[config.mk]
export PLATFORM = asap7
export DESIGN_NAME = matmul_sequencer
export DESIGN_NICKNAME = d
export VERILOG_FILES = /design/src/rtl/accel_pkg.sv /design/src/rtl/seq_phase_counter.sv /design/src/rtl/matmul_sequencer.sv
export SDC_FILE = /design/constraint.sdc
export NUM_CORES = 1
export LEC_CHECK = 0
export ABC_AREA = 1
export BUFFER_PORTS_ARGS = -buffer_cell BUFx4_ASAP7_75t_R
export CAP_MARGIN = 20
export CORE_MARGIN = 1
export CORE_UTILIZATION = 30
export CORNER = BC
export CTS_BUF_LIST = BUFx4_ASAP7_75t_R
export CTS_CLUSTER_SIZE = 10
export DETAILED_ROUTE_END_ITERATION = 8
export GPL_TIMING_DRIVEN = 0
export HOLD_SLACK_MARGIN = 3.0
export PLACE_DENSITY = 0.63
export SETUP_SLACK_MARGIN = 15.0
export SYNTH_ARGS = -nofsm -noshare
export SYNTH_HDL_FRONTEND = slang
export SYNTH_SLANG_ARGS = --single-unit
[constraint.sdc]
# times in ps, capacitances in fF
create_clock -name clk -period 250 [get_ports clk]
set_input_delay 12.5 -clock clk [delete_from_list [all_inputs] [get_ports clk]]
set_output_delay 12.5 -clock clk [all_outputs]
set_load 0.5 [all_outputs]
[src/rtl/accel_pkg.sv]
// Shared definitions for the matmul tile sequencer: FSM states, buffer latency,
// default widths and the drain-length helper.
package accel_pkg;

  typedef enum logic [2:0] {
    StIdle,
    StLoadWt,
    StStream,
    StDrain,
    StWriteback,
    StDone
  } seq_state_e;

  localparam int unsigned BUF_RD_LAT     = 1;
  localparam int unsigned DEF_ADDR_W     = 15;
  localparam int unsigned DEF_OPB_ADDR_W = 4;
  localparam int unsigned DEF_K_W        = 8;

  // One cycle for the last buffer read to land, then 2N-1 cycles of skew flush.
  function automatic int unsigned drain_len(input int unsigned arr_size);
    return BUF_RD_LAT + 2 * arr_size - 1;
  endfunction

endpackage

[src/rtl/seq_phase_counter.sv]
// Loadable up-counter shared by all sequencer phases. A load clears the count
// and captures the phase length; last flags the final cycle of the phase.
module seq_phase_counter #(
  parameter int unsigned W = 8
) (
  input  logic         clk,
  input  logic         rst_n,
  input  logic         load,
  input  logic         en,
  input  logic [W-1:0] limit,
  output logic [W-1:0] count,
  output logic         last
);

  logic [W-1:0] count_q;
  logic [W-1:0] limit_q;

  // Load has priority over counting so a phase can end and the next begin together.
  always_ff @(posedge clk or negedge rst_n) begin
    if (!rst_n) begin
      count_q <= '0;
      limit_q <= '0;
    end else if (load) begin
      count_q <= '0;
      limit_q <= limit;
    end else if (en) begin
      count_q <= count_q + W'(1);
    end
  end

  assign count = count_q;
  assign last  = (count_q == limit_q - W'(1));

endmodule

[src/rtl/matmul_sequencer.sv]
// Tile-level scheduler for one systolic matrix multiply: clear, load weights,
// stream inputs, drain the skewed array, write accumulated rows back.
// Optional build macro MATMUL_SEQ_PERF_EN adds the perf_cycles busy-cycle counter.
module matmul_sequencer
  import accel_pkg::*;
#(
  parameter int unsigned ARR_SIZE   = 4,
  parameter int unsigned ADDR_W     = DEF_ADDR_W,
  parameter int unsigned OPB_ADDR_W = DEF_OPB_ADDR_W,
  parameter int unsigned K_W        = DEF_K_W
) (
  input  logic                  clk,
  input  logic                  rst_n,
  input  logic                  start,
  input  logic [ADDR_W-1:0]     cfg_wt_base,
  input  logic [ADDR_W-1:0]     cfg_inp_base,
  input  logic [K_W-1:0]        cfg_k_len,
  input  logic [OPB_ADDR_W-1:0] cfg_op_addr,
  input  logic                  opb_stall,
  output logic                  busy,
  output logic                  done,
  output logic                  acc_clear,
  output logic                  wt_rd_en,
  output logic [ADDR_W-1:0]     wt_rd_addr,
  output logic                  arr_load_wt,
  output logic                  inp_rd_en,
  output logic [ADDR_W-1:0]     inp_rd_addr,
  output logic                  arr_valid,
  output logic                  acc_wr_en,
  output logic [OPB_ADDR_W-1:0] acc_op_addr
`ifdef MATMUL_SEQ_PERF_EN
  ,
  output logic [31:0]           perf_cycles
`endif
);

  localparam int unsigned DRAIN_LEN = drain_len(ARR_SIZE);
  localparam int unsigned DRAIN_W   = $clog2(DRAIN_LEN) + 1;
  localparam int unsigned CNT_W     = (K_W > DRAIN_W) ? K_W : DRAIN_W;

  seq_state_e state_q, state_d;

  logic [ADDR_W-1:0]     wt_base_q;
  logic [ADDR_W-1:0]     inp_base_q;
  logic [K_W-1:0]        k_len_q;
  logic [OPB_ADDR_W-1:0] op_addr_q;

  logic             cfg_latch;
  logic             cnt_load;
  logic             cnt_en;
  logic [CNT_W-1:0] cnt_limit;
  logic [CNT_W-1:0] cnt;
  logic             cnt_last;

  seq_phase_counter #(
    .W (CNT_W)
  ) u_phase_cnt (
    .clk   (clk),
    .rst_n (rst_n),
    .load  (cnt_load),
    .en    (cnt_en),
    .limit (cnt_limit),
    .count (cnt),
    .last  (cnt_last)
  );

  // State register.
  always_ff @(posedge clk or negedge rst_n) begin
    if (!rst_n) begin
      state_q <= StIdle;
    end else begin
      state_q <= state_d;
    end
  end

  // Tile configuration is captured only when a start is accepted in idle.
  always_ff @(posedge clk or negedge rst_n) begin
    if (!rst_n) begin
      wt_base_q  <= '0;
      inp_base_q <= '0;
      k_len_q    <= '0;
      op_addr_q  <= '0;
    end else if (cfg_latch) begin
      wt_base_q  <= cfg_wt_base;
      inp_base_q <= cfg_inp_base;
      k_len_q    <= cfg_k_len;
      op_addr_q  <= cfg_op_addr;
    end
  end

  // Buffer data arrives one cycle after the read strobe; the array consumes it then.
  always_ff @(posedge clk or negedge rst_n) begin
    if (!rst_n) begin
      arr_load_wt <= 1'b0;
      arr_valid   <= 1'b0;
    end else begin
      arr_load_wt <= wt_rd_en;
      arr_valid   <= inp_rd_en;
    end
  end

  // Phase sequencing: each phase reloads the shared counter with its own length.
  always_comb begin
    state_d   = state_q;
    cfg_latch = 1'b0;
    cnt_load  = 1'b0;
    cnt_en    = 1'b0;
    cnt_limit = '0;
    acc_clear = 1'b0;
    wt_rd_en  = 1'b0;
    inp_rd_en = 1'b0;
    acc_wr_en = 1'b0;
    done      = 1'b0;
    unique case (state_q)
      StIdle: begin
        if (start) begin
          cfg_latch = 1'b1;
          acc_clear = 1'b1;
          if (cfg_k_len == '0) begin
            state_d = StDone;
          end else begin
            state_d   = StLoadWt;
            cnt_load  = 1'b1;
            cnt_limit = CNT_W'(ARR_SIZE);
          end
        end
      end
      StLoadWt: begin
        wt_rd_en = 1'b1;
        cnt_en   = 1'b1;
        if (cnt_last) begin
          state_d   = StStream;
          cnt_load  = 1'b1;
          cnt_limit = CNT_W'(k_len_q);
        end
      end
      StStream: begin
        inp_rd_en = 1'b1;
        cnt_en    = 1'b1;
        if (cnt_last) begin
          state_d   = StDrain;
          cnt_load  = 1'b1;
          cnt_limit = CNT_W'(DRAIN_LEN);
        end
      end
      StDrain: begin
        cnt_en = 1'b1;
        if (cnt_last) begin
          state_d   = StWriteback;
          cnt_load  = 1'b1;
          cnt_limit = CNT_W'(ARR_SIZE);
        end
      end
      StWriteback: begin
        // A stalled cycle neither writes nor advances the row index.
        if (!opb_stall) begin
          acc_wr_en = 1'b1;
          cnt_en    = 1'b1;
          if (cnt_last) begin
            state_d = StDone;
          end
        end
      end
      StDone: begin
        done    = 1'b1;
        state_d = StIdle;
      end
      default: state_d = StIdle;
    endcase
  end

  assign busy        = (state_q != StIdle);
  assign wt_rd_addr  = wt_rd_en  ? (wt_base_q + ADDR_W'(cnt))      : '0;
  assign inp_rd_addr = inp_rd_en ? (inp_base_q + ADDR_W'(cnt))     : '0;
  assign acc_op_addr = acc_wr_en ? (op_addr_q + OPB_ADDR_W'(cnt))  : '0;

`ifdef MATMUL_SEQ_PERF_EN
  logic [31:0] perf_cnt_q;
  logic [31:0] perf_q;
  logic [31:0] perf_inc;

  assign perf_inc = (perf_cnt_q == '1) ? perf_cnt_q : perf_cnt_q + 32'd1;

  // Counts busy cycles of the current tile; the done cycle itself is included in the snapshot.
  always_ff @(posedge clk or negedge rst_n) begin
    if (!rst_n) begin
      perf_cnt_q <= '0;
      perf_q     <= '0;
    end else begin
      if (cfg_latch) begin
        perf_cnt_q <= '0;
      end else if (busy) begin
        perf_cnt_q <= perf_inc;
      end
      if (done) begin
        perf_q <= perf_inc;
      end
    end
  end

  assign perf_cycles = perf_q;
`endif

endmodule

==> reports/qor.txt, run 1 <==
Mapped Cells = 521
Yosys reg bits = 63
Hold Path Stages = 4
Inserted Clock Buffers = 9
Layout fillers = 1119
adder and majority gate portion of the synthesized area = 0.0261
Max-Cap Viols = 0
drt pass-1 iters = 3
vias in the first global route = 5222
Layout Nets = 872
worst r2r src = u_phase_cnt.count[0]
RSZ-0062 raised after global routing = true
FF-to-FF path depth = 15
synth warn = 1
Final WS setup = -57.3 ps
Hold Crit Class = primary input to register
final hold violations = 0
post-synth top area cell = DFFASRHQNx1
PortBufs = 87
Hold EP = wt_base_q[2]
clk buf depth = 2
Finish-stage setup viols = 27
Clk Latency, worst-skew pair = 48 ps
Startpoint Class = register
post-synth top area share = 0.356
CTS root buffer = BUFx4
Core ar. = 221 um2
pre-CTS setup slack = -42.0 ps
Final Slew Violations = 0
DR vias/cell = 5.97
post-synthesis xor/xnor area fraction = 0.0573
Crit Path Class = register to primary output
post-synthesis simple-gate area fraction = 0.294
Worst EP arrival = 295 ps
share of layout cells above drive strength 1 = 0.446
Register Area = 23.9 um2
combinational family with the most area after synthesis = simple AND/OR/NAND/NOR gates
crit path max fanout = 5
period utilization = 1.23
Worst Setup End Kind = primary output
worst-case clock skew = 3.44 ps
Max Freq = 3.25 GHz
first-pass GRT wire length = 2590 um
worst slew pin tran = 114 ps
synth top area cells = DFFASRHQNx1, AO21x1, NOR2x1
Antenna Violating Nets Remaining = 0
failing checks = negative setup slack
number of antenna repair diodes = 0
GRT overflow = 0
RePlAce Congestion = 0.543
ys flop type = DFFASRHQNx1
Slew headroom = 0.643
Die Width = 17.0 um
synthesized cell area = 67.2 um2
cell row count = 55
required time of the critical path = 238 ps
total power draw = 0.00322 W
Power Dens Cells = 33000 mW/mm2
post-synthesis sequential area ratio = 0.356
die area = 288 um2
Tot GR Track Use = 0.0716
count of cell types in the netlist = 33
io pins = 88
reg-to-reg setup timing slack = 8 ps
multi-input logic area = 38.9 um2
Async SR Flop Fraction = 1.00
routed len/inst = 1.78 um
status = complete, but fails checks
Sink Count = 63
DRT iter0 DRCs = 62
# H-tree levels = 3
DIE HEIGHT = 17.0 um
Tmin final = 307 ps
Lkg Pwr = 59.0 nW
complex-gate fraction of the synthesized area = 0.185
min-delay src = cfg_wt_base[2]
vias = 5586
Clock transition at path regs = 17 ps
worst vdd ir = 8.71 mV
Synth top cells by count = INVx1, DFFASRHQNx1, AO21x1
post-DP HPWL = 1190 um
Syn-to-layout area delta = 45.3%
top-count cell post-synth = INVx1
post-route DRC violation count = 0
R2R Path End = u_phase_cnt.limit_q[4]
pin count of the biggest net entering global routing = 34
Avg Cell Area, Syn = 0.129 um2
CTS tree = done
final WL = 1660 um
Initial Util = 0.303
## worst max-delay path by stage
stage / to / cells after the start / slack (ps) / from
2_1_floorplan: inp_rd_addr[12] / 9 / -7 / u_phase_cnt.count[1]
3_3_place_gp: inp_rd_addr[12] / 11 / -42 / u_phase_cnt.count[1]
3_5_place_dp: inp_rd_addr[12] / 11 / -42 / u_phase_cnt.count[1]
4_1_cts: wt_rd_addr[7] / 13 / -62 / u_phase_cnt.count[0]
5_1_grt: inp_rd_addr[7] / 14 / -68 / u_phase_cnt.count[0]
6_report: wt_rd_addr[9] / 12 / -57 / u_phase_cnt.count[0]
## where the power goes
group,internal [W],leakage [nW],switching [W]
Combinational,0.00110,50.9,0.00113
Sequential,0.000597,7.02,0.000131
Clock,0.000102,1.11,0.000161
## state kept, by name, summed over array words and instances (netlist names)
signal               cells
arr_valid                1
wt_base_q               15
arr_load_wt              1
op_addr_q                4
state_q                  3
u_phase_cnt.count        8
k_len_q                  8
u_phase_cnt.limit_q      8
inp_base_q              15
## cells in the final DEF, fill, tap and decap left out, drive strengths merged
master / Yosys / routed
FA: 6 / 6
OR5: 1 / 1
AO22: 1 / 1
NAND2: 40 / 40
AND3: 48 / 48
OA21: 18 / 18
DFFASRHQN: 63 / 63
NOR3: 2 / 2
AOI22: 2 / 2
OAI21: 26 / 26
NOR2: 61 / 61
BUF: 23 / 258
XNOR2: 6 / 6
AND2: 20 / 20
MAJ: 4 / 4
AND4: 4 / 4
AOI21: 19 / 19
OR3: 1 / 1
NAND3: 19 / 19
AO21: 56 / 56
OR4: 2 / 2
INV: 79 / 86
TIEHI: 1 / 63
XOR2: 18 / 18
OR2: 1 / 1
## cell families after synthesis
logic type,after synthesis
XOR/XNOR,24
other,1
buffers and inverters,102
flip-flops,63
AO/OA/AOI/OAI,122
AND/OR/NAND/NOR,199
adder cells (fa/ha/maj),10
## stage by stage
stage	instance area (um2)	hold WS, ps	TNS (ps)	std cells	utilization
after floorplan	70.1	-4.40	-13.3	583	-
after global placement	82.2	33.1	-642	780	0.371
after detailed placement	82.2	33.1	-629	780	0.371
after CTS	95.6	3.04	-1174	920	0.432
after global routing	97.6	2.50	-1463	935	0.441
final	97.6	4.46	-1131	935	0.441
## cell type report
cell class | count | share of cell area
Sequential cell | 63 | 0.245
Tie cell | 63 | 0.0282
Clock buffer | 9 | 0.00941
Buffer | 23 | 0.0244
Tap cell | 110 | 0.0329
Multi-Input combinational cell | 355 | 0.399
Timing Repair Buffer | 226 | 0.218
Clock inverter | 7 | 0.00598
Inverter | 79 | 0.0379
## worst max-delay path, stage by stage (launching register included)
cell and delay, ps:
DFFASRHQNx1 44, BUFx6f 17, INVx6 7, NAND2x2 8, FAx1 33, OA21x2 26
OA21x2 20, NAND2x2 8, NAND2x2 17, BUFx6f 17, AO21x1 13, AND3x1 19
BUFx4f 13
## routing by layer
metal  part of all wire  vias up  track usage  wire, um
M7                    0        -            0         0
M6                    0        0            0         0
M5                0.027        0       0.0167        45
M4                0.097       44       0.0242       162
M3                 0.47      293        0.140       787
M2                 0.40     3052        0.169       669
M1                    -     2197            -         -
## timing repair
item | in CTS | in global routing
setup endpoints to repair | 53 | 50
hold endpoints to repair | 105 | 7
hold buffers | 84 | 7
setup buffers | 39 | 8
gates resized for setup | 63 | 17
cloned | 1 | 0
pin swaps | 42 | 35
(Power assumes the default switching activity.)
==> inputs of run 2 (changes only) <==
ABC_AREA = 0   (was 1)
PLACE_DENSITY = 0.64   (was 0.63)
SETUP_SLACK_MARGIN = 5.0   (was 15.0)
==> reports/qor.txt, run 2 <==
Die Width = 16.1 um (-5.1%)
worst-case clock skew = 2.71 ps (-0.729 ps)
Synth top cells by count = DFFASRHQNx1, AO21x1, NOR2x1
synth top area cells = DFFASRHQNx1, AO21x1, XOR2x2
status = complete, but fails checks
Antenna Violating Nets Remaining = 0 (unchanged)
final WL = 1420 um (-15%)
RePlAce Congestion = 0.538 (-1.0%)
Yosys reg bits = 63 (unchanged)
DR vias/cell = 6.04 (+1.1%)
top-count cell post-synth = DFFASRHQNx1
FF-to-FF path depth = 10 (-5)
count of cell types in the netlist = 36 (+9.1%)
post-synth top area share = 0.401 (+0.0450)
multi-input logic area = 33.2 um2 (-15%)
required time of the critical path = 238 ps (about the same)
number of antenna repair diodes = 0 (unchanged)
CTS root buffer = BUFx4
dpl cell area = 74.3 um2 (-9.6%)
clk buf depth = 2 (unchanged)
PortBufs = 86 (-1.1%)
crit path max fanout = 4 (-1)
Sink Count = 63 (unchanged)
adder and majority gate portion of the synthesized area = 0.0470 (+0.0209)
Tmin final = 329 ps (+21.3 ps)
pin count of the biggest net entering global routing = 50 (+47%)
Max-Cap Viols = 0 (unchanged)
complex-gate fraction of the synthesized area = 0.179 (-0.00623)
post-synth top area cell = DFFASRHQNx1
Lkg Pwr = 54.3 nW (-8.0%)
worst r2r src = state_q[2]
Worst EP arrival = 316 ps (+21 ps)
post-synthesis sequential area ratio = 0.401 (+0.0450)
Largest regs = inp_base_q: 15 flops, wt_base_q: 15 flops
share of layout cells above drive strength 1 = 0.531 (+0.0846)
reg-to-reg setup timing slack = 2 ps (-5 ps)
worst vdd ir = 9.45 mV (+8.5%)
Syn-to-layout area delta = 48.6%
Finish-stage setup viols = 27 (unchanged)
Tot GR Track Use = 0.0679 (-0.00370)
crit path capture = inp_rd_addr[7]
commonest cells after routing, fill and taps aside = BUFx2, BUFx4, DFFASRHQNx1, TIEHIx1, BUFx3
Hold Crit Class = primary input to async pin
wire length on M2 = 541 um (-19%)
Crit Path Class = register to primary output
Core ar. = 193 um2 (-13%)
RSZ-0062 raised after global routing = true
first-pass GRT wire length = 2320 um (-11%)
Avg Cell Area, Syn = 0.143 um2 (+11%)
Register Area = 23.9 um2 (unchanged)
final hold violations = 0 (unchanged)
worst hold margin = 6.21 ps (+1.74 ps)
vias = 4955 (-11%)
routed len/inst = 1.73 um (-2.7%)
post-route cell area = 88.6 um2 (-9.2%)
Clk Latency, worst-skew pair = 46 ps (-2 ps)
Startpoint Class = register
Layout fillers = 1004 (-10%)
Max Freq = 3.04 GHz (-6.5%)
Inserted Clock Buffers = 9 (unchanged)
DIE HEIGHT = 16.1 um (-5.1%)
drt pass-1 iters = 3 (unchanged)
combinational family with the most area after synthesis = simple AND/OR/NAND/NOR gates
die area = 259 um2 (-9.9%)
cell row count = 51 (-7.3%)
ys flop type = DFFASRHQNx1
vias in the first global route = 4844 (-7.2%)
Crit. Startpoint = u_phase_cnt.count[0]
worst slew pin tran = 102 ps (-12.2 ps)
Power Dens Cells = 35500 mW/mm2 (+7.8%)
Final WS setup = -78.6 ps (-21.3 ps)
Final Slew Violations = 0 (unchanged)
Slew headroom = 0.681 (+0.0381)
most common cell after layout, fill and taps aside = BUFx2
DRT iter0 DRCs = 74 (+19%)
# H-tree levels = 3 (unchanged)
period utilization = 1.31 (+0.0853)
M4 Wirelength = 139 um (-14%)
Clock transition at path regs = 15 ps (-2 ps)
post-DP HPWL = 1030 um (-14%)
post-synthesis xor/xnor area fraction = 0.102 (+0.0449)
Mapped Cells = 418 (-20%)
post-route DRC violation count = 0 (unchanged)
synth warn = 1 (unchanged)
post-synthesis simple-gate area fraction = 0.213 (-0.0810)
failing checks = negative setup slack
GRT overflow = 0 (unchanged)
synthesized cell area = 59.6 um2 (-11%)
Layout Nets = 766 (-12%)
io pins = 88 (unchanged)
CTS tree = done
Async SR Flop Fraction = 1.00 (unchanged)
M3 wire len = 696 um (-12%)
Worst Setup End Kind = primary output
Initial Util = 0.308 (+0.00495)
R2R Path End = u_phase_cnt.count[7]
run 2: changes by cell type in the layout (fill, tap and decap cells not counted), moves of 10 or more:
| cell | delta |
|---|---|
| INVx1 | -43 |
| BUFx4f | -17 |
| AND3x1 | -22 |
| BUFx3 | +20 |
| OAI21x1 | -10 |
| NOR2x1 | -17 |
| AOI21x1 | -10 |
| NAND2x2 | -11 |
| NAND3x1 | -14 |
| NAND2x1 | -17 |
run 2: worst min path at each step:
stage	start	endpoint	slack (ps)	depth (start not counted)
2_1_floorplan	rst_n	arr_load_wt	-4	0
3_3_place_gp	cfg_inp_base[14]	inp_base_q[14]	33	2
3_5_place_dp	cfg_inp_base[14]	inp_base_q[14]	33	2
4_1_cts	cfg_inp_base[14]	inp_base_q[14]	6	4
5_1_grt	cfg_k_len[4]	k_len_q[4]	5	4
6_report	rst_n	wt_base_q[14]	6	3
run 2: metal layers:
| layer | part of all wire | track usage |
|---|---|---|
| M6 | 0 | 0 |
| M4 | 0.098 | 0.0259 |
| M3 | 0.49 | 0.134 |
| M2 | 0.38 | 0.156 |
| M7 | 0 | 0 |
| M5 | 0.030 | 0.0158 |
run 2: what timing repair did:
action / CTS / global route
pin swaps: 32 / 34
cloned: 2 / 0
hold buffers: 88 / 0
setup endpoints to repair: 49 / 46
gates resized for setup: 59 / 14
setup buffers: 30 / 21
hold endpoints to repair: 106 / 0
run 2: critical path: stages (launching register included):
cell         delay (ps)
DFFASRHQNx1          43
BUFx6f               16
OR2x2                18
FAx1                 21
BUFx3                20
FAx1                 17
MAJx2                26
MAJx2                22
MAJx2                21
MAJx2                20
XNOR2x2              21
AND2x4               14
BUFx6f               10
run 2: final cells by class:
type / instances / share of cell area
flip-flops and latches: 63 / 0.270
repair buffers: 223 / 0.232
clock buffers: 12 / 0.0138
inverters: 29 / 0.0150
clock inverters: 3 / 0.00198
plain buffers: 27 / 0.0283
multi-input cells: 298 / 0.374
tie cells: 63 / 0.0311
well taps: 102 / 0.0336
run 2: cells by family after synthesis:
kind of cell               count (synthesis)
buffers and inverters                     57
xor gates and xnor gates                  38
other                                      1
adders and majority gates                 18
DFF                                       63
AOI/OAI and AO/OA                        101
and+or+nand+nor                          140
run 2: per-stage QoR:
step | utilization | setup TNS, ps | setup WS (ps) | total power [W] | std cells
finish | 0.458 | -1372 | -78.6 | 0.00315 | 820
global route | 0.458 | -1680 | -89.9 | 0.00326 | 820
CTS | 0.448 | -1395 | -79.5 | 0.00306 | 802
detailed placement | 0.384 | -858 | -57.7 | 0.00256 | 668
global placement | 0.384 | -792 | -56.3 | 0.00254 | 668
floorplan | - | -134 | -24.9 | 0.00220 | 480
run 2: where the power goes:
part / switching [W] / internal [W]
Combinational: 0.000815 / 0.00128
Sequential: 0.000194 / 0.000605
Clock: 0.000133 / 0.000118
Total: 0.00114 / 0.00201
==> inputs of run 3 (changes only) <==
--- a/config.mk
+++ b/config.mk
@@ -8,2 +8,3 @@
 export ABC_AREA = 0
+export ABC_CLOCK_PERIOD_IN_PS = 250
 export BUFFER_PORTS_ARGS = -buffer_cell BUFx4_ASAP7_75t_R
==> constraint.sdc (replaced) <==
# times in ps, capacitances in fF
create_clock -name clk -period 250 [get_ports clk]
set_input_delay 37.5 -clock clk [delete_from_list [all_inputs] [get_ports clk]]
set_output_delay 37.5 -clock clk [all_outputs]
set_load 0.5 [all_outputs]
==> reports/qor.txt, run 3 (synthesis results as in run 2) <==
status = complete, but fails checks
failing checks = negative setup slack
routed len/inst = 1.94 um (+12%)
DRT iter0 DRCs = 81 (+9.5%)
Worst path top cell family by delay = adder cells
worst vdd ir = 8.77 mV (-7.2%)
Tmin final = 354 ps (+25.4 ps)
vias in the first global route = 4416 (-8.8%)
post-route DRC violation count = 0 (unchanged)
final hold violations = 0 (unchanged)
RePlAce Congestion = 0.541 (+0.61%)
Finish-stage setup viols = 29 (+7.4%)
cell row count = 51 (unchanged)
crit-path cells = BUFx6f > OR2x2 > FAx1 > BUFx3 > FAx1 > MAJx2 > MAJx2 > MAJx2 > MAJx2 > XNOR2x2 > AND2x4 > BUFx6f
Max Freq = 2.82 GHz (-7.2%)
Clk Latency, worst-skew pair = 47 ps (about the same)
CP max stage cell = DFFASRHQNx1
Sw Pwr = 0.00117 W (+2.1%)
share of layout cells above drive strength 1 = 0.474 (-0.0565)
CP Depth = 12 (unchanged)
total power draw = 0.00320 W (+1.6%)
Die Width = 16.1 um (unchanged)
FF-to-FF path depth = 10 (unchanged)
post-DP HPWL = 1020 um (-1.2%)
Worst EP arrival = 317 ps (about the same)
sw frac = 0.364 (+0.00203)
Startpoint Class = register
Inserted Clock Buffers = 9 (unchanged)
worst-case clock skew = 3.31 ps (+0.604 ps)
Core ar. = 193 um2 (unchanged)
pin count of the biggest net entering global routing = 64 (+28%)
Power Dens Cells = 38100 mW/mm2 (+7.2%)
worst slew pin tran = 154 ps (+52.3 ps)
crit path max fanout = 4 (unchanged)
# H-tree levels = 3 (unchanged)
Slew headroom = 0.517 (-0.163)
Hold Crit Class = primary input to async pin
Antenna Violating Nets Remaining = 0 (unchanged)
Cell Count, Final, Fillers Out = 739 (-9.9%)
Final WS setup = -104 ps (-25.4 ps)
Syn-to-layout area delta = 40.8%
period utilization = 1.42 (+0.102)
placed insts = 668 (unchanged)
Worst Setup End Kind = primary output
required time of the critical path = 213 ps (-25 ps)
P_int = 0.00203 W (+1.2%)
Largest regs = inp_base_q: 15 flops, wt_base_q: 15 flops
drt pass-1 iters = 2 (-1)
die area = 259 um2 (unchanged)
GRT overflow = 0 (unchanged)
Tot GR Track Use = 0.0666 (-0.00128)
Sink Count = 63 (unchanged)
first-pass GRT wire length = 2230 um (-3.8%)
Flop pwr share = 0.249 (-0.005)
Clock transition at path regs = 15 ps (about the same)
Initial Util = 0.308 (unchanged)
WP buf/inv = 3 (unchanged)
DIE HEIGHT = 16.1 um (unchanged)
slowest stage delay, CP = 43 ps (about the same)
RSZ-0062 raised after global routing = true
most common cell after layout, fill and taps aside = BUFx4
commonest cells after routing, fill and taps aside = BUFx4, DFFASRHQNx1, TIEHIx1
CP most frequent cell = MAJx2
io pins = 88 (unchanged)
vias = 4668 (-5.8%)
final WL = 1430 um (+0.99%)
Comb power frac = 0.675 (+0.008)
clk buf depth = 2 (unchanged)
Final Slew Violations = 0 (unchanged)
Layout Nets = 684 (-11%)
pre-CTS setup slack = -76.8 ps (-19.1 ps)
clock share of power = 0.076 (-0.004)
number of antenna repair diodes = 0 (unchanged)
CTS tree = done
Crit Path Class = register to primary output
Max-Cap Viols = 0 (unchanged)
Lkg Pwr = 53.0 nW (-2.5%)
CTS root buffer = BUFx4
DR vias/cell = 6.32 (+4.5%)
PortBufs = 86 (unchanged)
==> run 3: cell types whose count changed in the layout (fill, tap and decap cells not counted), sizes merged <==
| cell | before | now |
|---|---|---|
| AND2 | 32 | 33 |
| BUF | 262 | 177 |
| INV | 32 | 35 |
==> run 3: worst register-to-register path: stages, from the launching register on <==
cell and delay (ps):
DFFASRHQNx1 43, BUFx6f 16, AND3x1 21, BUFx6f 14, NAND2x2 8, INVx3 9, AOI211x1 18, OR5x1 40
OR3x1 26, XOR2x2 26, AND2x2 14
==> run 3: power by group through the flow <==
stage               combinational [W]  sequential, W  clock, W
floorplan                     0.00141       0.000792         0
CTS                           0.00202       0.000801  0.000245
detailed placement            0.00174       0.000820         0
global route                  0.00224       0.000811  0.000256
finish                        0.00216       0.000798  0.000241
global placement              0.00172       0.000817         0
==> run 3: final cells by class <==
cell class	instances	area [um2]
plain buffers	27	3.09
fillers	917	109
tie cells	63	2.76
flip-flops and latches	63	23.9
clock inverters	6	0.350
inverters	29	1.39
well taps	102	2.97
repair buffers	140	15.0
multi-input cells	299	33.4
clock buffers	10	1.02
==> run 3: what timing repair did <==
item | in CTS | in global routing
gates resized for setup | 78 | 23
cloned | 3 | 3
hold buffers | 0 | 0
pin swaps | 50 | 45
setup buffers | 31 | 23
setup endpoints to repair | 53 | 44
==> run 3: per-stage QoR <==
stage / hold WS, ps / TNS (ps) / instance area (um2) / util
final: 5.39 / -2109 / 83.9 / 0.434
after global routing: 3.52 / -2333 / 83.9 / 0.434
after CTS: 5.68 / -2234 / 81.0 / 0.419
after detailed placement: 40.7 / -1319 / 74.3 / 0.384
after global placement: 40.5 / -1274 / 74.3 / 0.384
after floorplan: 20.6 / -465 / 62.5 / -
==> run 3: worst paths after layout <==
check                           slack [ps]                 start                      to
worst max register to register           2            state_q[1]    u_phase_cnt.count[7]
min in group clk                         7        cfg_wt_base[7]            wt_base_q[7]
worst min register to register          40            k_len_q[0]  u_phase_cnt.limit_q[0]
worst max-delay path                  -104  u_phase_cnt.count[0]          inp_rd_addr[7]
max in group asynchronous              200                 rst_n           inp_base_q[1]
worst min-delay path                     5                 rst_n            op_addr_q[0]
==> run 3: routing by layer <==
metal,GRT usage,wire [um],vias to the layer above
M7,0,0,-
M4,0.0261,121,46
M2,0.155,576,2581
M3,0.128,681,274
M5,0.0178,54,0
M1,-,-,1767
M6,0,0,0
